`src/rtl/fwd_pkg.sv`:
```
// Shared constants and stage-record types for the RV32I forwarding/hazard unit.
package fwd_pkg;

  localparam int unsigned FWD_XLEN = 32;
  localparam int unsigned FWD_AW   = 5;

  localparam logic [1:0] FWD_RF    = 2'b00;
  localparam logic [1:0] FWD_MEMWB = 2'b01;
  localparam logic [1:0] FWD_EXMEM = 2'b10;
  localparam logic [1:0] FWD_RET   = 2'b11;

  typedef struct packed {
    logic                v;
    logic [FWD_AW-1:0]   rd;
    logic                rw;
    logic                mr;
    logic [FWD_XLEN-1:0] result;
  } exmem_t;

  typedef struct packed {
    logic                v;
    logic [FWD_AW-1:0]   rd;
    logic                rw;
    logic [FWD_XLEN-1:0] data;
  } memwb_t;

  typedef struct packed {
    logic                v;
    logic [FWD_AW-1:0]   rd;
    logic [FWD_XLEN-1:0] data;
  } ret_t;

  function automatic logic writable(input logic v, input logic rw, input logic [FWD_AW-1:0] rd);
    return v & rw & (rd != '0);
  endfunction

endpackage

```
`src/rtl/operand_fwd_mux.sv`:
```
// One forwarding channel: priority compare of a source register against the
// in-flight destinations and the 4:1 operand select.
module operand_fwd_mux
  import fwd_pkg::*;
#(
  parameter int unsigned XLEN      = 32,
  parameter int unsigned AW        = 5,
  parameter int unsigned RF_BYPASS = 1
) (
  input  logic [AW-1:0]   i_rs,
  input  logic [XLEN-1:0] i_rf_data,
  input  logic            i_exmem_wr,
  input  logic            i_exmem_mr,
  input  logic [AW-1:0]   i_exmem_rd,
  input  logic [XLEN-1:0] i_exmem_data,
  input  logic            i_memwb_wr,
  input  logic [AW-1:0]   i_memwb_rd,
  input  logic [XLEN-1:0] i_memwb_data,
  input  logic            i_ret_wr,
  input  logic [AW-1:0]   i_ret_rd,
  input  logic [XLEN-1:0] i_ret_data,
  output logic [XLEN-1:0] o_operand,
  output logic [1:0]      o_sel
);

  logic [1:0] w_sel;

  // A load still in EX/MEM is never a source; the stall keeps that case from arising.
  always_comb begin
    w_sel = FWD_RF;
    if (i_rs != '0) begin
      if (i_exmem_wr && !i_exmem_mr && (i_exmem_rd == i_rs)) begin
        w_sel = FWD_EXMEM;
      end else if (i_memwb_wr && (i_memwb_rd == i_rs)) begin
        w_sel = FWD_MEMWB;
      end else if ((RF_BYPASS == 0) && i_ret_wr && (i_ret_rd == i_rs)) begin
        w_sel = FWD_RET;
      end
    end
  end

  always_comb begin
    o_operand = i_rf_data;
    case (w_sel)
      FWD_EXMEM: o_operand = i_exmem_data;
      FWD_MEMWB: o_operand = i_memwb_data;
      FWD_RET:   o_operand = i_ret_data;
      default:   o_operand = i_rf_data;
    endcase
  end

  assign o_sel = w_sel;

endmodule

```
`src/rtl/fwd_hazard_unit.sv`:
```
// Forwarding and load-use hazard unit: owns the EX/MEM, MEM/WB (and optional
// retired-write) tracking registers, drives operand muxes and the RF write port.
module fwd_hazard_unit
  import fwd_pkg::*;
#(
  parameter int unsigned XLEN      = 32,
  parameter int unsigned NREGS     = 32,
  parameter int unsigned NSRC      = 2,
  parameter int unsigned RF_BYPASS = 1,
  parameter int unsigned CW        = 16,
  localparam int unsigned AW       = $clog2(NREGS)
) (
  input  logic                 i_clk,
  input  logic                 i_rst_n,
  input  logic                 i_id_valid,
  input  logic [NSRC*AW-1:0]   i_id_rs,
  input  logic [NSRC-1:0]      i_id_uses_rs,
  input  logic                 i_ex_valid,
  input  logic                 i_ex_regwrite,
  input  logic                 i_ex_memread,
  input  logic [AW-1:0]        i_ex_rd,
  input  logic [NSRC*AW-1:0]   i_ex_rs,
  input  logic [NSRC*XLEN-1:0] i_ex_rf_data,
  input  logic [XLEN-1:0]      i_ex_result,
  input  logic                 i_flush,
  input  logic [XLEN-1:0]      i_mem_load_data,
  output logic [NSRC*XLEN-1:0] o_ex_operand,
  output logic [NSRC*2-1:0]    o_fwd_sel,
  output logic                 o_stall,
  output logic                 o_wb_we,
  output logic [AW-1:0]        o_wb_rd,
  output logic [XLEN-1:0]      o_wb_data,
  output logic [CW-1:0]        o_stall_count
);

  exmem_t        r_exmem;
  memwb_t        r_memwb;
  ret_t          r_ret;
  logic [CW-1:0] r_stall_count;

  logic w_exmem_wr, w_memwb_wr, w_ret_wr, w_id_hit, w_stall;

  assign w_exmem_wr = writable(r_exmem.v, r_exmem.rw, r_exmem.rd);
  assign w_memwb_wr = writable(r_memwb.v, r_memwb.rw, r_memwb.rd);
  assign w_ret_wr   = r_ret.v & (r_ret.rd != '0);

  always_ff @(posedge i_clk or negedge i_rst_n) begin
    if (!i_rst_n) begin
      r_exmem <= '0;
      r_memwb <= '0;
    end else begin
      r_exmem.v      <= i_ex_valid & ~i_flush;
      r_exmem.rd     <= i_ex_rd;
      r_exmem.rw     <= i_ex_regwrite;
      r_exmem.mr     <= i_ex_memread;
      r_exmem.result <= i_ex_result;
      r_memwb.v      <= r_exmem.v;
      r_memwb.rd     <= r_exmem.rd;
      r_memwb.rw     <= r_exmem.rw;
      r_memwb.data   <= r_exmem.mr ? i_mem_load_data : r_exmem.result;
    end
  end

  // Retired-write stage covers a register bank whose read misses a same-cycle write.
  if (RF_BYPASS == 0) begin : g_ret
    always_ff @(posedge i_clk or negedge i_rst_n) begin
      if (!i_rst_n) begin
        r_ret <= '0;
      end else begin
        r_ret.v    <= w_memwb_wr;
        r_ret.rd   <= r_memwb.rd;
        r_ret.data <= r_memwb.data;
      end
    end
  end else begin : g_no_ret
    assign r_ret = '0;
  end

  always_comb begin
    w_id_hit = 1'b0;
    for (int i = 0; i < NSRC; i++) begin
      if (i_id_uses_rs[i] && (i_id_rs[i*AW +: AW] == i_ex_rd)) w_id_hit = 1'b1;
    end
  end

  assign w_stall = i_id_valid & i_ex_valid & i_ex_memread & ~i_flush & (i_ex_rd != '0) & w_id_hit;

  always_ff @(posedge i_clk or negedge i_rst_n) begin
    if (!i_rst_n) begin
      r_stall_count <= '0;
    end else if (w_stall && (r_stall_count != '1)) begin
      r_stall_count <= r_stall_count + 1'b1;
    end
  end

  for (genvar g = 0; g < NSRC; g++) begin : g_ch
    operand_fwd_mux #(
      .XLEN      (XLEN),
      .AW        (AW),
      .RF_BYPASS (RF_BYPASS)
    ) u_mux (
      .i_rs         (i_ex_rs[g*AW +: AW]),
      .i_rf_data    (i_ex_rf_data[g*XLEN +: XLEN]),
      .i_exmem_wr   (w_exmem_wr),
      .i_exmem_mr   (r_exmem.mr),
      .i_exmem_rd   (r_exmem.rd),
      .i_exmem_data (r_exmem.result),
      .i_memwb_wr   (w_memwb_wr),
      .i_memwb_rd   (r_memwb.rd),
      .i_memwb_data (r_memwb.data),
      .i_ret_wr     (w_ret_wr),
      .i_ret_rd     (r_ret.rd),
      .i_ret_data   (r_ret.data),
      .o_operand    (o_ex_operand[g*XLEN +: XLEN]),
      .o_sel        (o_fwd_sel[g*2 +: 2])
    );
  end

  assign o_stall       = w_stall;
  assign o_wb_we       = w_memwb_wr;
  assign o_wb_rd       = r_memwb.rd;
  assign o_wb_data     = r_memwb.data;
  assign o_stall_count = r_stall_count;

endmodule

```
`config.mk`:
```
export PLATFORM = ihp-sg13g2
export DESIGN_NAME = fwd_hazard_unit
export DESIGN_NICKNAME = d
export VERILOG_FILES = /design/src/rtl/fwd_pkg.sv /design/src/rtl/operand_fwd_mux.sv /design/src/rtl/fwd_hazard_unit.sv
export SDC_FILE = /design/constraint.sdc
export NUM_CORES = 1
export LEC_CHECK = 0
export BUFFER_PORTS_ARGS = -buffer_cell sg13g2_buf_2
export CAP_MARGIN = 15
export CORE_AREA = 24 24 162 165
export CTS_CLUSTER_SIZE = 4
export DETAILED_ROUTE_END_ITERATION = 6
export DIE_AREA = 0 0 186 189
export PLACE_DENSITY = 0.95
export SETUP_SLACK_MARGIN = 0.3
export SLEW_MARGIN = 5
export SYNTH_ARGS = -nofsm -noshare
export SYNTH_HDL_FRONTEND = slang
export SYNTH_SLANG_ARGS = --single-unit
```
`constraint.sdc`:
```
create_clock -name i_clk -period 3.55 [get_ports i_clk]
set_clock_uncertainty 0.15 [all_clocks]
set_input_delay 0.5325 -clock i_clk [delete_from_list [all_inputs] [get_ports i_clk]]
set_output_delay 0.5325 -clock i_clk [all_outputs]
set_load 0.05 [all_outputs]
```
`ihp-sg13g2_excerpts/config.mk`:
```
# Some lines of ihp-sg13g2/config.mk
# A value set with ?= is a default, which the design's own settings replace.
export DONT_USE_CELLS += \
sg13g2_lgcp_1 \
sg13g2_sighold \
sg13g2_slgcp_1 \
sg13g2_dfrbp_2
export IO_PLACER_V ?= Metal2
export IO_PLACER_H ?= Metal3
export MIN_ROUTING_LAYER    ?= Metal2
export MAX_ROUTING_LAYER    ?= Metal5
```
`ihp-sg13g2_excerpts/tech.lef`:
```
# Some lines of ihp-sg13g2/lef/sg13g2_tech.lef
LAYER Metal2
  TYPE ROUTING ;
  DIRECTION VERTICAL ;
  PITCH 0.48 ;
  WIDTH 0.20 ;
END Metal2
LAYER Metal3
  TYPE ROUTING ;
  DIRECTION HORIZONTAL ;
  PITCH 0.42 ;
  WIDTH 0.20 ;
END Metal3
LAYER Metal4
  TYPE ROUTING ;
  DIRECTION VERTICAL ;
  PITCH 0.48 ;
  WIDTH 0.20 ;
END Metal4
LAYER Metal5
  TYPE ROUTING ;
  DIRECTION HORIZONTAL ;
  PITCH 0.42 ;
  WIDTH 0.20 ;
END Metal5
# Some lines of ihp-sg13g2/lef/sg13g2_stdcell.lef
SITE CoreSite
  CLASS CORE ;
  SIZE 0.48 BY 3.78 ;
END CoreSite
```
`ihp-sg13g2_excerpts/setRC.tcl`:
```
# Some lines of ihp-sg13g2/setRC.tcl
# Resistance in kohm and capacitance in pF, per um of wire. Final timing uses extracted values instead.
set_layer_rc -layer Metal2 -resistance 2.53519E-03 -capacitance 1.69121E-04
set_layer_rc -layer Metal3 -resistance 1.54329E-03 -capacitance 1.82832E-04
set_layer_rc -layer Metal4 -resistance 6.31424E-04 -capacitance 1.66454E-04
set_layer_rc -layer Metal5 -resistance 6.84051E-04 -capacitance 8.57431E-05
set_wire_rc -signal -resistance 2.07259E-03 -capacitance 1.73072E-04
set_wire_rc -clock -resistance 2.48603E-03 -capacitance 1.44812E-04
```
`ihp-sg13g2_excerpts/cells.lib`:
```
/* Excerpt of the cell library that the flow read, with its values unchanged. It holds, for a
   selection of cell families, the type with the most total area after synthesis of run 1. Some
   cells of the worst setup path after layout of run 1 are included. Some of that path's arcs have
   their delay table, in full. Further tables are examples, with their first few index points only.
   Everything else is left out. */
/* ihp-sg13g2/lib/sg13g2_stdcell_typ_1p20V_25C.lib */
library (sg13g2_stdcell_typ_1p20V_25C) {
  delay_model : table_lookup;
  capacitive_load_unit (1,pf);
  leakage_power_unit : "1pW";
  time_unit : "1ns";
  voltage_unit : "1V";
  input_threshold_pct_fall : 50;
  input_threshold_pct_rise : 50;
  nom_temperature : 25;
  nom_voltage : 1.2;
  output_threshold_pct_fall : 50;
  output_threshold_pct_rise : 50;
  slew_lower_threshold_pct_fall : 20;
  slew_lower_threshold_pct_rise : 20;
  slew_upper_threshold_pct_fall : 80;
  slew_upper_threshold_pct_rise : 80;
  operating_conditions (sg13g2_stdcell_typ_1p20V_25C) {
    process : 1;
    temperature : 25;
    voltage : 1.2;
  }
  lu_table_template (TIMING_DELAY_7x7ds1) {
    variable_1 : input_net_transition;
    variable_2 : total_output_net_capacitance;
  }
  power_lut_template (passive_POWER_7x1ds1) {
    variable_1 : input_transition_time;
  }
  cell (sg13g2_buf_1) {
    area : 7.2576;
    cell_leakage_power : 110.317;
    pin (X) {
      direction : "output";
      function : "A";
    }
    pin (A) {
      direction : "input";
      capacitance : 0.00226339;
    }
  }
  cell (sg13g2_buf_2) {
    area : 9.072;
    pin (X) {
      direction : "output";
      function : "A";
      timing () {
        related_pin : "A";
        timing_sense : positive_unate;
        timing_type : combinational;
        cell_rise (TIMING_DELAY_7x7ds1) {
          index_1 ("0.0186, 0.0966, 0.174, 0.3294, 0.6408, 1.263, 2.5074");
          index_2 ("0.001, 0.0468, 0.078, 0.1296, 0.216, 0.36, 0.6");
          values ( \
            "0.0560683, 0.126202, 0.169967, 0.241918, 0.362315, 0.562233, 0.895548", \
            "0.0935084, 0.164723, 0.20844, 0.280341, 0.400506, 0.601202, 0.934418", \
            "0.117733, 0.190429, 0.234213, 0.306203, 0.42641, 0.626761, 0.960431", \
            "0.152792, 0.229717, 0.272788, 0.344359, 0.46425, 0.664215, 0.997503", \
            "0.200937, 0.287749, 0.330368, 0.401223, 0.520785, 0.719891, 1.05289", \
            "0.26609, 0.368462, 0.411913, 0.48229, 0.601108, 0.800279, 1.13212", \
            "0.354724, 0.48041, 0.528316, 0.600564, 0.719995, 0.917843, 1.24889" \
          );
        }
      }
    }
    pin (A) {
      direction : "input";
      capacitance : 0.00261926;
    }
  }
  cell (sg13g2_dfrbpq_1) {
    area : 48.9888;
    cell_leakage_power : 510.516;
    pin (Q) {
      direction : "output";
      function : "IQ";
      timing () {
        related_pin : "CLK";
        timing_sense : non_unate;
        timing_type : rising_edge;
        cell_fall (TIMING_DELAY_7x7ds1) {
          index_1 ("0.0186, 0.0966, 0.174, 0.3294, 0.6408, 1.263, 2.5074");
          index_2 ("0.001, 0.0234, 0.039, 0.0648, 0.108, 0.18, 0.3");
          values ( \
            "0.154285, 0.209118, 0.243731, 0.300859, 0.396453, 0.555453, 0.820278", \
            "0.191894, 0.246853, 0.281603, 0.338701, 0.434144, 0.593605, 0.857955", \
            "0.217177, 0.272107, 0.306819, 0.363899, 0.459339, 0.618299, 0.883161", \
            "0.253708, 0.308658, 0.343414, 0.400468, 0.495945, 0.654813, 0.919667", \
            "0.304544, 0.359502, 0.394272, 0.451322, 0.546755, 0.705678, 0.97054", \
            "0.373717, 0.428682, 0.463415, 0.520528, 0.615938, 0.774976, 1.03977", \
            "0.460282, 0.51517, 0.549932, 0.607023, 0.702482, 0.861511, 1.12629" \
          );
        }
      }
    }
    pin (CLK) {
      direction : "input";
      capacitance : 0.00276968;
      internal_power () {
        rise_power (passive_POWER_7x1ds1) {
          index_1 ("0.0186, 0.0966, 0.174");
          values ( \
            "0.0110468, 0.0106605, 0.0106869" \
          );
        }
      }
    }
    pin (D) {
      direction : "input";
      capacitance : 0.00141962;
    }
    pin (RESET_B) {
      direction : "input";
      capacitance : 0.00508666;
    }
    ff (IQ,IQN) {
      clear : "RESET_B'";
      clocked_on : "CLK";
      next_state : "D";
    }
  }
  cell (sg13g2_mux2_1) {
    area : 18.144;
    cell_leakage_power : 246.339;
    pin (X) {
      direction : "output";
      function : "(!S*A0)+(S*A1)";
    }
    pin (A0) {
      direction : "input";
      capacitance : 0.00278055;
    }
    pin (A1) {
      direction : "input";
      capacitance : 0.00288461;
    }
    pin (S) {
      direction : "input";
      capacitance : 0.00505031;
    }
  }
  cell (sg13g2_nand3b_1) {
    area : 12.7008;
    pin (Y) {
      direction : "output";
      function : "!(!A_N*B*C)";
      timing () {
        related_pin : "A_N";
        timing_sense : positive_unate;
        timing_type : combinational;
        cell_fall (TIMING_DELAY_7x7ds1) {
          index_1 ("0.0186, 0.0966, 0.174, 0.3294, 0.6408, 1.263, 2.5074");
          index_2 ("0.001, 0.0234, 0.039, 0.0648, 0.108, 0.18, 0.3");
          values ( \
            "0.0761481, 0.214057, 0.307378, 0.461502, 0.71923, 1.14883, 1.86472", \
            "0.107709, 0.245637, 0.339225, 0.493611, 0.751407, 1.18122, 1.89755", \
            "0.127132, 0.265134, 0.35891, 0.513288, 0.772956, 1.2013, 1.91731", \
            "0.155041, 0.292877, 0.386609, 0.541097, 0.799201, 1.22905, 1.94541", \
            "0.192686, 0.330485, 0.424028, 0.578499, 0.836764, 1.26663, 1.98261", \
            "0.239366, 0.381156, 0.473999, 0.627672, 0.88559, 1.31557, 2.03175", \
            "0.293573, 0.447047, 0.540555, 0.693723, 0.950757, 1.38022, 2.09688" \
          );
        }
      }
    }
    pin (A_N) {
      direction : "input";
      capacitance : 0.00222256;
    }
    pin (B) {
      direction : "input";
      capacitance : 0.00297309;
    }
    pin (C) {
      direction : "input";
      capacitance : 0.00298984;
    }
  }
  cell (sg13g2_xor2_1) {
    area : 14.5152;
    cell_leakage_power : 184.817;
    pin (X) {
      direction : "output";
      function : "(A^B)";
    }
    pin (A) {
      direction : "input";
      capacitance : 0.00574527;
    }
    pin (B) {
      direction : "input";
      capacitance : 0.00513561;
    }
  }
}
```
==> Word-level counts from Yosys, hierarchy flattened <==
Index checks and enable logic that the tools add are counted.
{ "totals": {"reg_bits": 95, "output_inout_bits": 123, "wordCells": 60} }
{ "op_classes": {"addsub": 1, "eq_ne": 13, "mux": 11, "n_bitwise": 11, "reduce_logical": 14} }
{ "ops": {"columns": ["operator", "count"], "rows": [
  ["$pmux 32 s3", 2],
  ["$mux 32", 1],
  ["$eq 5x5->1", 6],
  ["$reduce_bool 5->1", 5],
  ["$add 16x1->16 const B", 1],
  ["$ne 16x16->1 const B", 1],
  ["$and 1x1->1", 10],
  ["$eq 2x2->1 const B", 4],
  ["$logic_and 1x1->1", 8],
  ["$mux 2", 4],
  ["$eq 2x1->1 const B", 2],
  ["$mux 1", 4],
  ["$logic_not 1->1", 1],
  ["$not 1->1", 1]
]} }

==> Logic depth before layout (Yosys ltp) <==
Gate-level depths: netlist of run 1.
{ "logic_depth": {"word_depth": 8, "mapped_depth": 8, "depth_no_buf": 5} }

==> Hierarchy <==
Synthesis of run 1 repeated with hierarchy kept, for this count alone.
{ "hier_totals": {"cells_unflattened": 660, "hier_area_um2": 11069.0} }
{ "by_module_without_submodules": {"columns": ["module", "n_inst", "cells_per_inst", "area_each_um2", "seq_area_each_um2"], "rows": [
  ["fwd_hazard_unit", 1, 258, 6687.8, 4653.9],
  ["operand_fwd_mux", 2, 201, 2190.6, 0.0]
]} }

==> Worst setup path after synthesis of run 1 <==
OpenSTA, ideal clock, no wires.
{ "synth_timing": {"kind": "input to output", "from": "input i_ex_rs[2]", "to": "output o_ex_operand[12]", "arrival_time_ps": 1479, "path_slack_ps": 1388, "cell_stages": 7, "n_path_buf": 2, "cell_sequence": "xor2_1 nor4_2 nand3_1 buf_4 buf_4 mux2_1 mux2_1"} }
{ "synth_via": {"elab_chain_cells": 7, "elab_cells_between_ends": 12, "classes_between": "eq/ne: 5; mux: 4; reduce/logical: 3"} }
{ "synth_lines": {"columns": ["element", "line_no", "rtl"], "rows": [
  ["start, declared", "fwd_hazard_unit.sv:22", "input logic [NSRC*AW-1:0] i_ex_rs,"],
  ["$eq 5x5->1", "operand_fwd_mux.sv:34", "end else if (i_memwb_wr && (i_memwb_rd == i_rs)) begin"],
  ["$logic_and 1x1->1", "operand_fwd_mux.sv:34", null],
  ["$mux 1", "operand_fwd_mux.sv:34", null],
  ["$mux 2", "operand_fwd_mux.sv:32", "if (i_exmem_wr && !i_exmem_mr && (i_exmem_rd == i_rs)) begin"],
  ["$mux 2 (*)", "operand_fwd_mux.sv:31", "if (i_rs != '0) begin"],
  ["$eq 2x2->1 or $eq 2x1->1 (tied branches)", "operand_fwd_mux.sv:44", "case (w_sel)"],
  ["$pmux 32 s3 (*)", "operand_fwd_mux.sv:44", null],
  ["end, declared", "fwd_hazard_unit.sv:27", "output logic [NSRC*XLEN-1:0] o_ex_operand,"]
]} }
Mark *: on every way between the ends. The rest lies on a longest branch, timed or not.

==> Worst setup path in the final report of run 1 <==
{ "layout_timing": {"from": "register r_exmem[32] in the netlist's numbering", "to": "output o_ex_operand[41]"} }
{ "layout_via": {"elab_chain_cells": 7, "elab_cells_between_ends": 9, "classes_between": "eq/ne: 3; mux: 3; reduce/logical: 3"} }
{ "layout_lines": {"columns": ["element", "line_no", "rtl"], "rows": [
  ["start, declared", "fwd_hazard_unit.sv:36", "exmem_t r_exmem;"],
  ["$logic_not 1->1 (*)", "operand_fwd_mux.sv:32", null],
  ["$logic_and 1x1->1 (*) (2 in series)", "operand_fwd_mux.sv:32", null],
  ["$mux 2 (*)", "operand_fwd_mux.sv:32", null],
  ["$mux 2 (*)", "operand_fwd_mux.sv:31", null],
  ["$eq 2x2->1 or $eq 2x1->1 (tied branches)", "operand_fwd_mux.sv:44", null],
  ["$pmux 32 s3 (*)", "operand_fwd_mux.sv:44", null]
]} }
Marked as above.

==> Cells and area after synthesis of run 1, for the excerpt's cell types <==
{ "synth_cells_by_type": {"columns": ["cell_type", "count", "area_um2"], "rows": [
  ["dfrbpq_1", 95, 4653.9],
  ["mux2_1", 156, 2830.5],
  ["xor2_1", 30, 435.5],
  ["buf_1", 40, 290.3],
  ["buf_2", 4, 36.3],
  ["nand3b_1", 1, 12.7],
  ["types not in the excerpt (25)", 117, 1404.3],
  ["total", 443, 9663.5]
]} }

==> Slew, load and delay along the final worst setup path of run 1 <==
Extracted parasitics: loads include the wires, and delays are computed at the effective capacitance, not at the whole load.
{ "layout_path_start": {"kind": "register to output", "launch_clock_arrival_ns": 0.3272} }
{ "layout_arcs": {"columns": ["cell_type", "pins", "edge_in_out", "wire_delay_in_ns", "input_transition_ns", "fanout", "load_pF", "cell_delay_ns"], "rows": [
  ["dfrbpq_1", "CLK->Q", "rise->fall", 0.0000, 0.0331, 6, 0.0324, 0.2357],
  ["nand3b_1", "A_N->Y", "fall->fall", 0.0002, 0.1046, 1, 0.0074, 0.1490],
  ["a21o_1", "B1->X", "fall->fall", 0.0001, 0.0858, 2, 0.0152, 0.1591],
  ["nor4_2", "A->Y", "fall->rise", 0.0001, 0.0630, 1, 0.0063, 0.1574],
  ["nand3_1", "C->Y", "rise->fall", 0.0001, 0.1172, 4, 0.0345, 0.2968],
  ["buf_2", "A->X", "fall->fall", 0.0010, 0.2990, 8, 0.0573, 0.2279],
  ["buf_1", "A->X", "fall->fall", 0.0016, 0.1002, 5, 0.0391, 0.1779],
  ["mux2_1", "S->X", "fall->rise", 0.0005, 0.1261, 1, 0.0069, 0.1749],
  ["buf_2", "A->X", "rise->rise", 0.0001, 0.0450, 1, 0.0587, 0.1549]
]} }
{ "layout_capture": {"arrival_time_ns": 2.0663, "required_ns": 2.8675, "path_slack_ns": 0.8012} }

==> results of run 1 <==
synth_stat cells (all sizes together), types with 3 or more instances:
master  count  share of area (%)
xor2       30                4.5
xnor2      13                2.0
nor2        5               0.41
dfrbpq     95                 48
and2        5               0.47
buf        62                7.4
nand2       8               0.64
nand4       4               0.45
a21oi       3               0.28
mux2      156                 29
inv        10               0.56
nor4       18                2.3
nand2b      3               0.28
nand3      10               0.94
nor3        8               0.75
cells by family after synthesis:
group,Yosys count,synth area share (%)
mux,156,29.3
compound gates,10,1.14
buf+inv,72,8.00
flops,95,48.2
xor+xnor,43,6.46
simple gates,67,6.95
worst min-delay path by stage:
stage	start	end	slack, ns
floorplan	r_exmem[33]$_DFF_PN0_	r_memwb[32]$_DFF_PN0_	0.04
global placement	r_exmem[39]$_DFF_PN0_	r_memwb[38]$_DFF_PN0_	0.05
detailed placement	r_exmem[33]$_DFF_PN0_	r_memwb[32]$_DFF_PN0_	0.05
CTS	r_exmem[33]$_DFF_PN0_	r_memwb[32]$_DFF_PN0_	0.06
global route	r_exmem[33]$_DFF_PN0_	r_memwb[32]$_DFF_PN0_	0.07
finish	r_exmem[33]$_DFF_PN0_	r_memwb[32]$_DFF_PN0_	0.06
stage by stage:
step	hold slack, ns	power [W]	instances
after detailed placement	0.0489	0.00189	711
after CTS	0.0562	0.00248	729
final	0.0583	0.00247	729
after global routing	0.0667	0.00255	729
after global placement	0.0453	0.00187	711
after floorplan	0.0432	0.00174	443
area by class of cell:
type,instances,area (sq um),share of cell area (%)
Clock buffer,17,392,3.20
Clock inverter,1,5.44,0.0444
Inverter,10,54.4,0.444
Multi-Input combinational cell,276,4240,34.5
Sequential cell,95,4650,37.9
Timing Repair Buffer,330,2920,23.8
metal layers:
metal | global-route usage (%) | share of wire (%)
Metal3 | 15.6 | 45
Metal4 | 0.175 | 2.9
Metal5 | 0 | 0
Metal2 | 25.2 | 52
registers in the layout, indices dropped and copies added, names as in the netlist:
signal / count
o_stall_count: 16
o_wb_data: 32
o_wb_rd: 5
r_exmem: 40
r_memwb: 2
worst max-delay path, stage by stage, from the launching register on:
cell	delay, ns
dfrbpq_1	0.24
nand3b_1	0.15
a21o_1	0.16
nor4_2	0.16
nand3_1	0.30
buf_2	0.23
buf_1	0.18
mux2_1	0.17
buf_2	0.15
power by group through the flow:
stage | combinational (W) | clock (W) | sequential, W
floorplan | 0.000224 | 0 | 0.00151
global placement | 0.000359 | 0 | 0.00152
detailed placement | 0.000370 | 0 | 0.00152
CTS | 0.000371 | 0.000607 | 0.00151
global route | 0.000388 | 0.000650 | 0.00151
finish | 0.000371 | 0.000595 | 0.00151
==> results.sh, run 1 <==
export IMPL_slew_limit_headroom_pct=88.1
export IMPL_synthFlopType="dfrbpq_1"
export IMPL_crit_fanout=8
export IMPL_cts_tree="done"
export IMPL_tns_ns=0
export IMPL_port_buffer_count=284
export IMPL_yosys_warnings=1
export IMPL_dieArea_sq_mm=0.0352
export IMPL_cts_setup_buffers=0
export IMPL_fin_area_sq_mm=0.0123
export IMPL_metal3WireLength_um=12300
export IMPL_arrival_ns=2.07
export IMPL_fp_row_count=36
export IMPL_routed_wl_um=27200
export IMPL_end_kind="output pin"
export IMPL_viasPerCell=6.11
export IMPL_period_needed_ns=2.75
export IMPL_firstDrtPassIters=4
export IMPL_grt_pass1_wl_um=38300
export IMPL_wl_per_cell_um=37.4
export IMPL_placed_area_sq_mm=0.0119
export IMPL_metal4_length_um=803
export IMPL_fin_nets=892
export IMPL_h_tree_depth=4
export IMPL_final_util_pct=65.4
export IMPL_preCtsSetupSlack_ns=0.857
export IMPL_period_share_pct=77.4
export IMPL_synth_area_sq_mm=0.00966
export IMPL_failed_checks="max-fanout violations"
export IMPL_flow_area_growth_from_synthesis_pct=26.9
export IMPL_cts_buffers=17
export IMPL_path_class="flip-flop to output pin"
export IMPL_drc_errors=0
export IMPL_comb_power_share_pct=15.0
export IMPL_detail_route_antenna_nets=0
export IMPL_cp_required_ns=2.87
export IMPL_synthCells=443
export IMPL_syn_avg_cell_area_sq_um=21.8
export IMPL_peakVddDrop_uv=2840
export IMPL_clk_latency_ns=0.33
export IMPL_clockBufferDepth=2
export IMPL_drtIter0Drc=277
export IMPL_p_leak_nw=511
export IMPL_fmax_mhz=364
export IMPL_drv_fanout=1
export IMPL_cts_resized=0
export IMPL_p_sw_share_pct=20.4
export IMPL_core_area_sq_mm=0.0187
export IMPL_power_density_mw_per_mm2=202
export IMPL_max_cap_violations=0
export IMPL_critPathLaunchType="flip-flop"
export IMPL_overflow=0
export IMPL_clock_sinks=95
export IMPL_antenna_found_initial=0
export IMPL_hold_buffers=0
export IMPL_r2r_slack_ns=1.85
export IMPL_num_tap_cells=0
export IMPL_syn_num_nets=605
export IMPL_outcome="complete, but fails checks"
export IMPL_rr_startpoint="o_stall_count[2]$_DFFE_PN0P_"
export IMPL_grtUsageTotal_pct=10.0
export IMPL_crit_start="r_exmem[32]$_DFF_PN0_"
export IMPL_critical_path_endpoint="o_ex_operand[41]"
export IMPL_cts_root_buf="buf_4"
export IMPL_setup_viol=0
export IMPL_n_antenna_cell=0
export IMPL_final_cell_mix="buf_2 (290), mux2_1 (156), dfrbpq_1 (95)"
export IMPL_start_util_pct=51.5
export IMPL_r2r_end="o_stall_count[2]$_DFFE_PN0P_"
export IMPL_power_internal_w=0.00197
export IMPL_p_switching_w=0.000505
export IMPL_first_global_vias=4642
export IMPL_ys_seq_elements=95
export IMPL_postLayoutSetupSlackWorst_ns=0.801
export IMPL_fillers=848
export IMPL_synth_distinct_cells=31
export IMPL_final_common_cell="buf_2"
export IMPL_reg2reg_depth=6
export IMPL_maxSlewViolCount=0
export IMPL_post_dp_hpwl_um=23200
export IMPL_io_pins=285
export IMPL_hp_class="flip-flop to flip-flop"
export IMPL_tightest_slew_ns=0.299
export IMPL_vias=4457
export IMPL_grt_max_degree=17
export IMPL_hold_depth=0
export IMPL_wl_metal2_um=14100
export IMPL_rsz0062_at_grt="false"
export IMPL_p_clk_share_pct=24.1
export IMPL_ys_seq_area_share_pct=48.2
export IMPL_clkSlewWorstSetupHoldPaths_ns=0.03
export IMPL_die_w_um=186
export IMPL_gp_congestion=0.607
export IMPL_die_h_um=189
export IMPL_finalHoldViolCount=0
export IMPL_seqPwrFrac_pct=60.9
export IMPL_layout_drive_gt1_share_pct=42.7
No activity file was read; power rests on OpenSTA's default activity.
==> run 2: changes to the inputs <==
Settings changed: ABC_AREA set to 1, CORE_AREA 24 24 162 165 to 24 24 173 176, DIE_AREA 0 0 186 189 to 0 0 197 200, PLACE_DENSITY 0.95 to 0.88.
Clock period 3.55 ns to 2.4 ns, I/O delays scaled along.
==> results.sh, run 2 <==
export IMPL_clockBufferDepth=2
export IMPL_slew_limit_headroom_pct=90.5
export IMPL_final_cell_mix="buf_2 (244), nand2_1 (186), dfrbpq_1 (85)"
export IMPL_p_clk_share_pct=34.0
export IMPL_seqPwrFrac_pct=51.7
export IMPL_tightest_slew_ns=0.238
export IMPL_gp_congestion=0.640
export IMPL_hold_ws_ns=0.0341
export IMPL_synthCells=623
export IMPL_outcome="complete, but fails checks"
export IMPL_reg2reg_depth=12
export IMPL_die_h_um=200
export IMPL_antenna_found_initial=0
export IMPL_wl_metal2_um=16500
export IMPL_ys_seq_area_share_pct=50.1
export IMPL_flow_area_growth_from_synthesis_pct=52.5
export IMPL_fp_row_count=39
export IMPL_fillers=1011
export IMPL_port_buffer_count=284
export IMPL_synth_top_area_cell="dfrbpq_1"
export IMPL_synthFlopType="dfrbpq_1"
export IMPL_yosys_area_share_simple_pct=28.6
export IMPL_drv_fanout=1
export IMPL_final_common_cell="buf_2"
export IMPL_path_class="flip-flop to output pin"
export IMPL_synth_top_cell_area_share_pct=50.1
export IMPL_critical_path_depth=10
export IMPL_syn_avg_cell_area_sq_um=14.9
export IMPL_first_global_vias=5261
export IMPL_viasPerCell=5.79
export IMPL_clk_latency_ns=0.30
export IMPL_setup_viol=0
export IMPL_layout_drive_gt1_share_pct=40.2
export IMPL_r2r_slack_ns=0.44
export IMPL_cts_tree="done"
export IMPL_cp_cell_sequence="nand3b_1 > a21oi_2 > buf_1 > and2_2 > nor2_2 > buf_8 > buf_8 > nand2_1 > nand3_1 > buf_4"
export IMPL_r2r_end="o_stall_count[6]$_DFFE_PN0P_"
export IMPL_period_needed_ns=2.13
export IMPL_fmax_mhz=470
export IMPL_crit_path_top_delay_cell="dfrbpq_2"
export IMPL_metal4_length_um=1720
export IMPL_power_density_mw_per_mm2=305
export IMPL_die_w_um=197
export IMPL_detail_route_antenna_nets=0
export IMPL_max_cap_violations=0
export IMPL_arrival_ns=1.62
export IMPL_crit_family="simple AND/OR/NAND/NOR gates"
export IMPL_io_pins=285
export IMPL_start_util_pct=42.4
export IMPL_cpPeakStageDelay_ns=0.18
export IMPL_post_dp_hpwl_um=24100
export IMPL_rr_startpoint="o_stall_count[0]$_DFFE_PN0P_"
export IMPL_p_leak_nw=631
export IMPL_yosysMostFrequentCell="nand2_1"
export IMPL_synthTopCellsByArea="dfrbpq_1 (50%), nand2_1 (15%), nand3_1 (6.6%)"
export IMPL_synth_mux_area_fraction_pct=3.90
export IMPL_regMostFlops="r_exmem"
export IMPL_grtUsageTotal_pct=9.79
export IMPL_critical_path_endpoint="o_ex_operand[48]"
export IMPL_hp_class="input pin to flip-flop"
export IMPL_drc_errors=0
export IMPL_drtIter0Drc=482
export IMPL_clock_sinks=95
export IMPL_end_kind="output pin"
export IMPL_power_internal_w=0.00345
export IMPL_yosys_area_share_xor_xnor_pct=4.22
export IMPL_cts_root_buf="buf_8"
export IMPL_critPathLaunchType="flip-flop"
export IMPL_crit_start="r_exmem[32]$_DFF_PN0_"
export IMPL_dr_max_layer_used="Metal5"
export IMPL_syn_num_nets=785
export IMPL_vias=5629
export IMPL_synth_area_sq_mm=0.00930
export IMPL_rsz0062_at_grt="true"
export IMPL_yosys_top_cells_count="nand2_1 (197), dfrbpq_1 (95), nand3_1 (68)"
export IMPL_cts_buffers=17
export IMPL_metal3WireLength_um=13600
export IMPL_synth_comb_area_leader="simple AND/OR/NAND/NOR gates"
export IMPL_p_switching_w=0.000877
export IMPL_fin_nets=1136
export IMPL_critPathBufInv=4
export IMPL_clkSlewWorstSetupHoldPaths_ns=0.03
export IMPL_n_antenna_cell=0
export IMPL_wl_per_cell_um=32.7
export IMPL_grt_pass1_wl_um=42100
export IMPL_ys_seq_elements=95
export IMPL_synth_compound_area_share_pct=5.17
export IMPL_dieArea_sq_mm=0.0394
export IMPL_yosys_warnings=1
export IMPL_synth_distinct_cells=26
export IMPL_grt_max_degree=17
export IMPL_h_tree_depth=4
export IMPL_peakVddDrop_uv=6390
export IMPL_core_area_sq_mm=0.0219
export IMPL_crit_fanout=4
export IMPL_overflow=0
export IMPL_cp_common_cell="buf_8"
export IMPL_firstDrtPassIters=5
export IMPL_period_share_pct=88.6
export IMPL_num_tap_cells=0
export IMPL_tns_ns=0
export IMPL_largest_reg_flops=40
export IMPL_p_sw_share_pct=20.3
export IMPL_routed_wl_um=31900
export IMPL_finalHoldViolCount=0
export IMPL_failed_checks="max-fanout violations"
export IMPL_comb_power_share_pct=14.3
export IMPL_cp_required_ns=1.89
export IMPL_maxSlewViolCount=0
==> run 2: cell types whose count changed after synthesis, sizes merged, moves of 6 or more <==
cell   before  now
a22oi       1   15
buf        62   69
inv        10   35
mux2      156   20
nand2       8  211
nand3      10   68
nor2        5   16
nor3        8   14
nor4       18    1
o21ai       2   30
xnor2      13    7
xor2       30   20
==> run 2: kinds of logic (layout without fill, tap and decap cells) <==
logic type | count (synthesis) | count (layout)
AOI/OAI and AO/OA | 50 | 50
xor gates and xnor gates | 27 | 27
buffers and inverters | 104 | 454
DFF | 95 | 95
muxes | 20 | 20
and+or+nand+nor | 327 | 327
==> run 2: worst reg2reg max path, delay by kind of cell (launching register included) <==
kind	cells	stage delay (ns)
AND/OR/NAND/NOR	10	1.24
buffers and inverters	2	0.24
flip-flops	1	0.23
==> run 2: power by group through the flow <==
stage / clock network, W / logic, W / registers (W)
6_report: 0.00147 / 0.000617 / 0.00224
2_1_floorplan: 0 / 0.000299 / 0.00224
5_1_grt: 0.00155 / 0.000647 / 0.00224
4_1_cts: 0.00149 / 0.000562 / 0.00223
3_3_place_gp: 0 / 0.000510 / 0.00225
3_5_place_dp: 0 / 0.000519 / 0.00225
==> run 2: final cells by class <==
| cell class | count | area, sq um | share of cell area [%] |
|---|---|---|---|
| Multi-Input combinational cell | 424 | 4000 | 28.2 |
| Clock buffer | 17 | 749 | 5.29 |
| Inverter | 35 | 191 | 1.34 |
| Timing Repair Buffer | 401 | 4560 | 32.1 |
| Clock inverter | 1 | 5.44 | 0.0384 |
| Sequential cell | 95 | 4670 | 33.0 |
==> run 2: through the flow <==
stage	util [%]	setup WS, ns	power [W]	area [sq um]	instances
after floorplan	-	0.316	0.00254	9300	623
after global placement	53.8	0.201	0.00276	11800	898
after detailed placement	53.8	0.181	0.00277	11800	898
after CTS	60.6	0.285	0.00428	13300	953
after global routing	64.6	0.177	0.00444	14200	973
final	64.6	0.273	0.00433	14200	973
==> run 2: metal layers <==
layer   track usage [%]  up-vias
Metal2             24.6     2604
Metal5                0        -
Metal3             15.4      256
Metal1                -     2767
Metal4            0.262        2
==> run 2: worst min path at each step <==
stage,start,endpoint,cells after the start
2_1_floorplan,r_exmem[39]$_DFF_PN0_,r_memwb[38]$_DFF_PN0_,0
3_3_place_gp,r_exmem[39]$_DFF_PN0_,r_memwb[38]$_DFF_PN0_,0
3_5_place_dp,r_exmem[39]$_DFF_PN0_,r_memwb[38]$_DFF_PN0_,0
4_1_cts,i_ex_result[31],r_exmem[31]$_DFF_PN0_,1
5_1_grt,i_ex_rd[1],r_exmem[35]$_DFF_PN0_,1
6_report,i_ex_rd[1],r_exmem[35]$_DFF_PN0_,1
==> run 2: what timing repair did <==
item,4_1_cts,5_1_grt
setup buffers,3,17
gates resized for setup,39,115
pin swaps,2,22
hold buffers,34,3
endpoints found under the hold margin,34,3
gates cloned,0,0
setup endpoints to repair,65,78
==> run 3: changes to the inputs <==
Settings changed: CORE_AREA 24 24 173 176 to 24 24 129 236, DIE_AREA 0 0 197 200 to 0 0 153 260, GPL_TIMING_DRIVEN set to 0.
==> results.sh, run 3 (same netlist as run 2, synthesis figures left out) <==
export IMPL_failed_checks="max-fanout violations"
export IMPL_comb_power_share_pct=15.2
export IMPL_detail_route_antenna_nets=0
export IMPL_setup_viol=0
export IMPL_cp_cell_sequence="buf_8 > buf_16 > nand3b_1 > a21oi_2 > nand4_1 > buf_2 > and2_2 > buf_8 > buf_16 > buf_16 > buf_1 > nand2_1 > nand3_1 > buf_4"
export IMPL_outcome="complete, but fails checks"
export IMPL_num_tap_cells=0
export IMPL_layout_drive_gt1_share_pct=39.1
export IMPL_p_switching_w=0.000931
export IMPL_placed_area_sq_mm=0.0122
export IMPL_dp_cells=950
export IMPL_preCtsSetupSlack_ns=-0.0951
export IMPL_wl_metal2_um=18700
export IMPL_crit_path_top_delay_cell="dfrbpq_2"
export IMPL_p_clk_share_pct=34.0
export IMPL_crit_fanout=7
export IMPL_p_leak_nw=575
export IMPL_metal3WireLength_um=16100
export IMPL_gp_congestion=0.630
export IMPL_reg2reg_depth=14
export IMPL_grt_pass1_wl_um=51700
export IMPL_hp_class="input pin to flip-flop"
export IMPL_arrival_ns=1.84
export IMPL_fmax_mhz=426
export IMPL_slew_limit_headroom_pct=86.8
export IMPL_final_cell_mix="buf_2 (226), nand2_1 (181), dfrbpq_1 (93)"
export IMPL_instances_no_fill=1037
export IMPL_die_h_um=260
export IMPL_grt_max_degree=17
export IMPL_fin_nets=1200
export IMPL_drtIter0Drc=537
export IMPL_n_antenna_cell=0
export IMPL_first_global_vias=5926
export IMPL_final_common_cell="buf_2"
export IMPL_hold_depth=1
export IMPL_h_tree_depth=4
export IMPL_fin_area_sq_mm=0.0155
export IMPL_clkSlewWorstSetupHoldPaths_ns=0.03
export IMPL_cp_required_ns=1.89
export IMPL_cp_common_cell="buf_16"
export IMPL_peakVddDrop_uv=5980
export IMPL_grtUsageTotal_pct=12.3
export IMPL_power_density_mw_per_mm2=284
export IMPL_overflow=0
export IMPL_largest_reg_flops=40
export IMPL_vias=6516
export IMPL_io_pins=285
export IMPL_power_internal_w=0.00347
export IMPL_dieArea_sq_mm=0.0398
export IMPL_cpPeakStageDelay_ns=0.18
export IMPL_period_needed_ns=2.35
export IMPL_finalHoldViolCount=0
export IMPL_p_sw_share_pct=21.2
export IMPL_clockBufferDepth=2
export IMPL_clk_latency_ns=0.30
export IMPL_hold_ws_ns=0.0149
export IMPL_antenna_found_initial=0
export IMPL_viasPerCell=6.28
export IMPL_metal4_length_um=4770
export IMPL_end_kind="output pin"
export IMPL_fp_row_count=55
export IMPL_cts_buffers=17
export IMPL_postLayoutSetupSlackWorst_ns=0.0505
export IMPL_firstDrtPassIters=4
export IMPL_regMostFlops="r_exmem"
export IMPL_wl_per_cell_um=38.1
export IMPL_maxSlewViolCount=0
export IMPL_tightest_slew_ns=0.332
export IMPL_clock_sinks=95
export IMPL_cts_root_buf="buf_8"
export IMPL_drv_fanout=1
export IMPL_die_w_um=153
export IMPL_seqPwrFrac_pct=50.8
export IMPL_period_share_pct=97.9
export IMPL_start_util_pct=42.7
export IMPL_critPathLaunchType="flip-flop"
export IMPL_cts_tree="done"
export IMPL_fin_total_pwr_w=0.00440
export IMPL_routed_wl_um=39500
export IMPL_drc_errors=0
export IMPL_max_cap_violations=0
export IMPL_flow_area_growth_from_synthesis_pct=66.5
export IMPL_path_class="flip-flop to output pin"
export IMPL_rsz0062_at_grt="true"
export IMPL_port_buffer_count=284
export IMPL_post_dp_hpwl_um=27300
export IMPL_core_area_sq_mm=0.0218
==> run 3: cell types whose count changed in the layout (fill, tap and decap cells not counted), moves of 5 or more <==
cell / delta
dfrbpq_1: +8
nand2_1: -5
buf_16: +18
dfrbpq_2: -8
buf_4: +12
buf_2: -18
buf_1: +46
nand2_2: +5
buf_8: +10
==> run 3: layout make-up <==
cell class | instances | area, sq um
fill | 897 | 6280
sequential | 95 | 4660
clock buffer | 17 | 749
inverter | 35 | 192
multi-input combinational | 424 | 3980
timing repair buffer | 396 | 4920
clock inverter | 1 | 5.44
buffer | 69 | 967
==> run 3: metal layers <==
layer   vias to the layer above  GRT usage, %  share of wire, %
Metal3                      538          17.5                41
Metal4                       11          1.54                12
Metal5                        -             0              0.14
Metal2                     3067          31.8                47
Metal1                     2900             -                 -
==> run 3: power groups by stage <==
stage                     sequential (W)  combinational [W]  clock [W]
final                            0.00224           0.000669    0.00149
after global routing             0.00224           0.000701    0.00156
after CTS                        0.00223           0.000633    0.00150
after detailed placement         0.00224           0.000547          0
after global placement           0.00224           0.000527          0
after floorplan                  0.00224           0.000299          0
==> run 3: critical path: cells and delay by family, from the launching register on <==
kind                   cells  cell delay (ns)
buffers and inverters      8             0.73
DFF                        1             0.18
and+or+nand+nor            5             0.52
AOI/OAI and AO/OA          1             0.11
==> run 3: what timing repair did <==
action / 4_1_cts / 5_1_grt
gates resized for setup: 188 / 62
hold buffers: 33 / 0
pin swaps: 10 / 18
setup buffers: 17 / 19
endpoints found under the setup margin: 78 / 77
hold endpoints to repair: 33 / 0
==> run 3: path summary, 6_finish.rpt <==
path                                                    from                       endpoint  slack, ns
worst max-delay path                   r_exmem[32]$_DFF_PN0_               o_ex_operand[27]       0.05
worst min-delay path                              i_ex_rd[3]          r_exmem[37]$_DFF_PN0_       0.01
worst max register to register  o_stall_count[1]$_DFFE_PN0P_  o_stall_count[12]$_DFFE_PN0P_       0.38
worst min register to register         r_exmem[39]$_DFF_PN0_          r_memwb[38]$_DFF_PN0_       0.05
max in group asynchronous                            i_rst_n          r_exmem[27]$_DFF_PN0_       1.02
min in group asynchronous                            i_rst_n          r_exmem[11]$_DFF_PN0_       0.42
==> run 3: stage by stage <==
stage                     utilization, %  setup TNS [ns]
after global routing                71.1         -0.0195
final                               71.1               0
after global placement              54.6               0
after detailed placement            56.0           -1.06
after CTS                           68.3               0
after floorplan                        -               0
